File: config.mk
export PLATFORM = asap7
export DESIGN_NAME = video_sync_decoder
export DESIGN_NICKNAME = d
export VERILOG_FILES = /design/src/rtl/video_sync_decoder.sv
export SDC_FILE = /design/constraint.sdc
export NUM_CORES = 1
export LEC_CHECK = 0
export BUFFER_PORTS_ARGS = -buffer_cell BUFx4_ASAP7_75t_R
export CORE_MARGIN = 0.75
export CORE_UTILIZATION = 50
export CORNER = BC
export CTS_CLUSTER_DIAMETER = 50
export DETAILED_ROUTE_END_ITERATION = 10
export PLACE_DENSITY = 0.72
export SETUP_SLACK_MARGIN = 10.0
export SLEW_MARGIN = 20
export SYNTH_ARGS = -nofsm -noshare
export SYNTH_HDL_FRONTEND = slang
export SYNTH_SLANG_ARGS = --single-unit
File: constraint.sdc
# times in ps, capacitances in fF
create_clock -name i_clk_pxl -period 320 [get_ports i_clk_pxl]
set_input_delay 0 -clock i_clk_pxl [delete_from_list [all_inputs] [get_ports i_clk_pxl]]
set_output_delay 0 -clock i_clk_pxl [all_outputs]
set_load 1 [all_outputs]
File: src/rtl/video_sync_decoder.sv
// Recovers raster coordinates and data enable from incoming hsync/vsync/de and
// tracks lock against the expected timing, counting every timing mismatch.
module video_sync_decoder #(
   parameter int ACTIVE_H_PIXELS = 1280,
   parameter int H_FRONT_PORCH   = 110,
   parameter int H_SYNCH_WIDTH   = 40,
   parameter int H_BACK_PORCH    = 220,
   parameter int ACTIVE_LINES    = 720,
   parameter int V_FRONT_PORCH   = 5,
   parameter int V_SYNCH_WIDTH   = 5,
   parameter int V_BACK_PORCH    = 20,
   parameter int LOCK_FRAMES     = 2,
   localparam int H_TOTAL  = ACTIVE_H_PIXELS + H_FRONT_PORCH + H_SYNCH_WIDTH + H_BACK_PORCH,
   localparam int V_TOTAL  = ACTIVE_LINES + V_FRONT_PORCH + V_SYNCH_WIDTH + V_BACK_PORCH,
   localparam int HS_START = ACTIVE_H_PIXELS + H_FRONT_PORCH,
   localparam int VS_START = ACTIVE_LINES + V_FRONT_PORCH,
   localparam int SXW      = $clog2(H_TOTAL),
   localparam int SYW      = $clog2(V_TOTAL)
) (
   input  logic           i_clk_pxl,
   input  logic           i_reset,
   input  logic           i_hsync,
   input  logic           i_vsync,
   input  logic           i_de,
   output logic [SXW-1:0] o_sx,
   output logic [SYW-1:0] o_sy,
   output logic           o_de,
   output logic           o_nf,
   output logic           o_locked,
   output logic           o_err,
   output logic [7:0]     o_err_cnt
);

   localparam int FOW = $clog2(LOCK_FRAMES + 1);

   localparam logic [SXW-1:0] SX_LAST    = SXW'(H_TOTAL - 1);
   localparam logic [SYW-1:0] SY_LAST    = SYW'(V_TOTAL - 1);
   localparam logic [SXW-1:0] HS_START_X = SXW'(HS_START);
   localparam logic [SYW-1:0] VS_START_Y = SYW'(VS_START);
   localparam logic [SXW-1:0] ACT_H_X    = SXW'(ACTIVE_H_PIXELS);
   localparam logic [SYW-1:0] ACT_V_Y    = SYW'(ACTIVE_LINES);
   localparam logic [FOW-1:0] LOCK_CNT   = FOW'(LOCK_FRAMES);

   typedef enum logic [1:0] {
      ST_UNLOCKED  = 2'd0,
      ST_H_ALIGNED = 2'd1,
      ST_V_ALIGNED = 2'd2,
      ST_LOCKED    = 2'd3
   } state_t;

   state_t         state_r, state_next_s;
   logic [FOW-1:0] frame_ok_r, frame_ok_next_s, frame_ok_inc_s;
   logic           hs_q_r, vs_q_r;
   logic           hs_rise_s, vs_rise_s;
   logic [SXW-1:0] sx_next_s, sx_load_s;
   logic [SYW-1:0] sy_next_s, sy_load_s;
   logic           origin_s, h_mis_s, v_mis_s, de_mis_s, mis_s;

   // Free-running coordinate prediction and sync-edge realignment
   always_comb begin
      hs_rise_s = i_hsync & ~hs_q_r;
      vs_rise_s = i_vsync & ~vs_q_r;
      sx_next_s = (o_sx == SX_LAST) ? SXW'(0) : o_sx + SXW'(1);
      if (o_sx == SX_LAST) begin
         sy_next_s = (o_sy == SY_LAST) ? SYW'(0) : o_sy + SYW'(1);
      end else begin
         sy_next_s = o_sy;
      end
      sx_load_s = hs_rise_s ? HS_START_X : sx_next_s;
      sy_load_s = vs_rise_s ? VS_START_Y : sy_next_s;
      origin_s  = (sx_next_s == SXW'(0)) && (sy_next_s == SYW'(0));
      h_mis_s   = hs_rise_s ^ (sx_next_s == HS_START_X);
      v_mis_s   = vs_rise_s ^ ((sx_next_s == SXW'(0)) && (sy_next_s == VS_START_Y));
      de_mis_s  = i_de ^ ((sx_next_s < ACT_H_X) && (sy_next_s < ACT_V_Y));
   end

   // Lock FSM: next state, frame counter and mismatch qualification
   always_comb begin
      state_next_s    = state_r;
      frame_ok_next_s = frame_ok_r;
      frame_ok_inc_s  = frame_ok_r + FOW'(1);
      mis_s           = 1'b0;
      case (state_r)
         ST_UNLOCKED: begin
            if (hs_rise_s) begin
               state_next_s = ST_H_ALIGNED;
            end else begin
               state_next_s = ST_UNLOCKED;
            end
         end
         ST_H_ALIGNED: begin
            mis_s = h_mis_s;
            if (h_mis_s) begin
               state_next_s = ST_UNLOCKED;
            end else if (vs_rise_s) begin
               state_next_s    = ST_V_ALIGNED;
               frame_ok_next_s = FOW'(0);
            end else begin
               state_next_s = ST_H_ALIGNED;
            end
         end
         ST_V_ALIGNED: begin
            mis_s = h_mis_s | v_mis_s | de_mis_s;
            // A mismatch pre-empts the frame count on the same cycle
            if (mis_s) begin
               state_next_s = ST_UNLOCKED;
            end else if (origin_s) begin
               frame_ok_next_s = frame_ok_inc_s;
               state_next_s    = (frame_ok_inc_s >= LOCK_CNT) ? ST_LOCKED : ST_V_ALIGNED;
            end else begin
               state_next_s = ST_V_ALIGNED;
            end
         end
         ST_LOCKED: begin
            mis_s = h_mis_s | v_mis_s | de_mis_s;
            if (mis_s) begin
               state_next_s = ST_UNLOCKED;
            end else begin
               state_next_s = ST_LOCKED;
            end
         end
         default: begin
            state_next_s    = ST_UNLOCKED;
            frame_ok_next_s = FOW'(0);
         end
      endcase
   end

   // State, coordinate and output registers; reset wins over everything
   always_ff @(posedge i_clk_pxl) begin
      if (i_reset) begin
         state_r    <= ST_UNLOCKED;
         frame_ok_r <= FOW'(0);
         hs_q_r     <= 1'b1;
         vs_q_r     <= 1'b1;
         o_sx       <= SXW'(0);
         o_sy       <= SYW'(0);
         o_de       <= 1'b0;
         o_nf       <= 1'b0;
         o_locked   <= 1'b0;
         o_err      <= 1'b0;
         o_err_cnt  <= 8'd0;
      end else begin
         state_r    <= state_next_s;
         frame_ok_r <= frame_ok_next_s;
         hs_q_r     <= i_hsync;
         vs_q_r     <= i_vsync;
         o_sx       <= sx_load_s;
         o_sy       <= sy_load_s;
         o_locked   <= (state_next_s == ST_LOCKED);
         o_de       <= (state_next_s == ST_LOCKED) && (sx_load_s < ACT_H_X) && (sy_load_s < ACT_V_Y);
         o_nf       <= (state_next_s == ST_LOCKED) && (sx_load_s == SXW'(0)) && (sy_load_s == SYW'(0));
         o_err      <= mis_s;
         o_err_cnt  <= (mis_s && (o_err_cnt != 8'hFF)) ? o_err_cnt + 8'd1 : o_err_cnt;
      end
   end

endmodule

### Yosys cells after proc, flatten, opt, wreduce, memory -nomap -nowiden

Index checks and enable logic that the tools add are counted.

* order comparisons: 5
* equal/unequal tests: 13
* reduce and logical (&&, ||, !) cells: 16
* add/subtract/negate cells: 4
* mux-type cells: 19
* bitwise gates (word level): 9

Operators by type and width (number)
* $mux 10: 3
* $eq 11x11->1 const B: 2
* $logic_not 11->1: 2
* $lt 11x11->1 const B: 2
* $mux 11: 2
* $eq 10x10->1 const B: 2
* $logic_not 10->1: 2
* $lt 10x10->1 const B: 2
* $mux 2: 8
* $add 11x1->11 const B: 1
* $add 10x1->10 const B: 1
* $add 8x1->8 const B: 1
* $logic_and 1x1->1: 8
* $ne 2x2->1 const B: 4
* $ne 8x8->1 const B: 1
* $pmux 2 s4: 1
* $eq 2x2->1 const B: 3
* $reduce_and 5->1: 1
* $pmux 2 s2: 1
* $mux 1: 3
* $xor 1x1->1: 3
* $add 2x1->2 const B: 1
* $and 1x1->1: 2
* $eq 2x1->1 const B: 1
* other kinds (7): 9

* bits in registers: 39
* input port bits: 5

### Logic depth before layout (Yosys ltp)

* depth after elaboration: 13
* mapped depth: 12
* gate-level depth less buffers: 9

### Worst setup path after synthesis

OpenSTA, ideal clock, no wires.

* path type: reg-to-reg
* start: register o_sy[3]
* end: register frame_ok_r[0]
* cell stages (with the launch flop): 12
* data arrival time: 305.9 ps
* clock period less this slack: 319.8 ps
* setup slack: 0.2 ps
* setup time: 13.9 ps
* required time: 306.1 ps
* path through: DFFHQNx1 BUFx6f OR5x1 BUFx3 OR3x1 OR4x2 AO33x2 OR5x1 OA22x2 BUFx6f OR5x1 AOI21x1

* word-level cells in the longest chain between the ends: 10
* elaborated cells between the ends (all ways): 17
* classes of those cells: add/sub (1); order compare (1); eq/ne (4); mux (2); bitwise (4); reduce/logical (5)

RTL lines
* start, declared: line 26 `output logic [SYW-1:0] o_sy,`
* start signal, assigned: line 149 `o_sy <= sy_load_s;`
* $add 10x1->10 or $eq 10x10->1 (tied branches): line 65 `sy_next_s = (o_sy == SY_LAST) ? SYW'(0) : o_sy + SYW'(1);`
* $mux 10: line 65
* $mux 10 (*): line 64 `if (o_sx == SX_LAST) begin`
* branches (longest 6 deep; another with $lt 10x10->1)
* $reduce_and 5->1 (no line) (*)
* end signal, assigned: line 145 `frame_ok_r <= frame_ok_next_s;`
* end, declared: line 52 `logic [FOW-1:0] frame_ok_r, frame_ok_next_s, frame_ok_inc_s;`

Every way passes the cells marked *.
A chain may end at the register's enable or synchronous reset.

### Worst setup path in the final report

* start: register o_sx[10]
* end: register frame_ok_r[0]

* word-level cells in the longest chain between the ends: 9
* elaborated cells between the ends (all ways): 22
* classes of those cells: add/sub (1); order compare (2); eq/ne (6); mux (2); bitwise (5); reduce/logical (6)

RTL lines
* start, declared: line 25 `output logic [SXW-1:0] o_sx,`
* start signal, assigned: line 148 `o_sx <= sx_load_s;`
* branches (longest 8 deep; another with $add 11x1->11)
* $reduce_and 5->1 (no line) (*)

Marks and branches as above.

==> summary.txt <==
Outcome
  – Status: complete, no violations

Worst hold path
  – Hold Path Depth: 4
  – Hold Crit Start: i_hsync
  – WHS Endpoint: o_sx[0]
  – Hold Crit Class: in -> reg

Timing
  – Skew final: 4.200 ps
  – Actual transition at the worst max-transition pin: approximately 81 ps
  – Final Hold Fails: 0
  – Minimum clock period: approximately 300 ps
  – Fmax: around 3300 MHz
  – Relative slew margins: 74.74%
  – Setup TNS: 0 ps
  – Slew Limit Fails: 0
  – RSZ-0062 raised after global routing: no
  – Tcrit/Tclk final: ~95%
  – Setup violations, final: 0
  – Worst hold slack: ~3.8 ps

Logic synthesis
  – Async SR Flop Fraction: 0%
  – Mapped Cells: ~330
  – Register bit total from synthesis: 39
  – Post-synth net total: 337
  – Syn Area/Cell: approximately 0.12 um2
  – Yosys warnings: 1
  – Synth unique cells: 41
  – Cell Area, Synth: 41.01 um2
  – Post-synthesis sequential area ratio: 27.73%
  – Main synth FF type: DFFHQNx1

Global routing
  – M2 Usage GRT: between 20% and 30%
  – Gr busiest metal: M2
  – Grt M3 use: a little under a fifth
  – Number of global-route vias before repair: 2891
  – Gr ovfl total: 0
  – Global Route M4 Usage: under 10%
  – Global-route wire length before repair: 1.388 mm
  – Largest net degree at the start of global routing: 18
  – GRT Total Usage: under 10%

Pwr
  – Leak pwr: 34.44 nW
  – PwrDens: 7811 nW/um2
  – Cell Int Power: about 0.00028 W
  – Psw: between 0.0001 and 0.00015 W
  – Total Power: 0.0003831 W
  – Flop pwr share: between 50% and 60%
  – Switch share: between 20% and 30%
  – Worst vdd ir: between 0.002 and 0.0025 V
  – Comb power frac: 20.2%
  – Clock power frac: ~29%

Clock tree
  – Root buf cell: BUFx2
  – H-Tree Level Count: 2
  – Maximum root-to-sink buffer count: 2
  – CTS tree: done
  – Sink Count: 39
  – Worst-Skew Late Latency: 40 ps
  – CTS Buf Count: 5
  – Clk slew on worst S/H paths: between 20 and 30 ps

Critical path
  – Worst reg2reg path endpoint: frame_ok_r[0]
  – Critical R2R Launch: o_sx[10]
  – Cells on worst reg2reg path: 8
  – Crit path DAT: roughly 330 ps
  – Startpoint types: register
  – Setup crit end kind: register
  – CP required: 349 ps
  – Crit Path Category: reg -> reg
  – Critical path fanouts, max: 5
  – Reg2Reg Setup Slack: between 15 and 20 ps

Drt
  – Vias after detailed routing: about 3300
  – Detailed-route DRC error count: 0
  – First-pass detailed-route iteration total: 4
  – Total length of routed wires: 871 um
  – Initial DRC Count: 79
  – Antenna-violating nets left: 0
  – Routed vias/inst: approximately 7.1
  – WL/cell: ~1.9 um

Floorplanning
  – Rows: 33
  – Io pins: 38
  – DIE AREA: between 100 and 150 um2
  – Core area: around 80 um2
  – Initial Util: about half
  – Die Y: around 11 um
  – Die width: roughly 11 um

Job
  – MaxCap Viol Count: 0

Final layout
  – Final design utilization: between 60% and 70%
  – Most frequent cells in the layout: 40 x INVx1, 37 x BUFx4, 35 x DFFHQNx1
  – Ratio of cells with drive above 1 in the final layout: a little under half
  – Fin cells: 463
  – Most common cell after layout, fill and taps aside: INVx1
  – Layout net count: ~400
  – Area delta synth->final: 19.59%
  – Antenna Cells: 0
  – # fillers: ~450

Placement
  – Routability Congestion: approximately 0.6
  – Hpwl dp: between 600 and 700 um
  – Placed cells: 443
  – # port buffers: 37
==> cell usage after synthesis, drive strengths merged, types with 5 or more instances <==
| cell | number | share of area [%] |
|---|---|---|
| OR3 | 16 | 3.6 |
| BUF | 19 | 4.8 |
| AND3 | 19 | 4.1 |
| INV | 41 | 4.4 |
| NOR3 | 5 | 2.0 |
| AND2 | 22 | 4.7 |
| OAI21 | 6 | 1.7 |
| AO21 | 14 | 3.0 |
| OR2 | 10 | 2.4 |
| AND5 | 8 | 2.3 |
| XNOR2 | 11 | 4.3 |
| NAND2 | 19 | 4.1 |
| AO31 | 5 | 2.8 |
| OA211 | 6 | 1.7 |
| DFFHQN | 39 | 28 |
| NOR2 | 18 | 3.8 |
| AOI21 | 11 | 3.1 |
| AND4 | 11 | 2.8 |
| OA21 | 16 | 4.0 |
| OR4 | 11 | 2.9 |
==> sequential cells by signal, indices dropped and copies added, names as in the netlist <==
register and flops:
o_locked 1, o_sx 11, o_de 1, hs_q_r 1, o_nf 1, state_r 2, vs_q_r 1, o_err 1
o_err_cnt 8, frame_ok_r 2, o_sy 10
==> metal layers <==
layer | vias to the layer above | wire length (um)
M7 | - | 0
M6 | 0 | 0
M5 | 0 | 20
M4 | 35 | 81
M3 | 222 | 424
M2 | 1717 | 345
M1 | 1298 | -
==> final cells by class <==
type / count / area (um2) / area share (%)
clock buffer: 7 / 0.7144 / 1.457
inverter: 41 / 1.808 / 3.686
multi-input combinational: 234 / 26.10 / 53.21
sequential: 39 / 11.43 / 23.31
tap: 66 / 1.925 / 3.924
timing repair buffer: 76 / 7.071 / 14.42
==> power by group through the flow <==
stage / combinational, W / sequential, W / clock (W)
after detailed placement: 0.0000739 / 0.000202 / 0
final: 0.0000775 / 0.000195 / 0.000111
after floorplan: 0.0000595 / 0.000200 / 0
after CTS: 0.0000762 / 0.000195 / 0.000112
after global routing: 0.0000804 / 0.000196 / 0.000119
after global placement: 0.0000738 / 0.000202 / 0
==> kinds of logic (layout without fill, tap and decap cells) <==
family / count (synthesis) / count (layout) / synth area share (%)
AO/OA/AOI/OAI: 76 / 77 / 23.92
XOR/XNOR: 14 / 14 / 5.475
buffers and inverters: 60 / 124 / 9.207
flip-flops: 39 / 39 / 27.73
AND/OR/NAND/NOR: 143 / 143 / 33.67
==> worst max-delay path: stages, from the launching register on <==
cell and delay (ps):
DFFHQNx1 50, OR2x4 29, OR5x1 39, OR4x2 35, AO33x2 29, OR5x1 43
OA22x2 28, OR5x1 30, AOI21x1 10
==> how the worst max path moves through the flow <==
stage | from | end | slack, ps | depth (start not counted)
detailed placement | o_sx[0] | frame_ok_r[1] | 9 | 9
floorplan | o_sy[3] | frame_ok_r[0] | 10 | 11
global placement | o_sx[0] | frame_ok_r[1] | 13 | 9
global route | o_sx[10] | frame_ok_r[0] | 11 | 8
finish | o_sx[10] | frame_ok_r[0] | 15 | 8
CTS | o_sx[0] | frame_ok_r[0] | 11 | 9
==> metrics by stage <==
step                cell area, um2  setup slack [ps]
finish                       49.05             15.33
global route                 49.05             10.82
CTS                          48.48             10.59
detailed placement           47.17             9.413
global placement             47.17             13.15
floorplan                    41.07             10.04
==> what timing repair did <==
action,CTS,global route
endpoints found under the setup margin,1,3
endpoints found under the hold margin,16,0
resized for setup,1,5
pin swaps,0,2
hold buffers,8,0
gates cloned,0,1
setup buffers,0,4
Power figures use the tool's default switching activity.
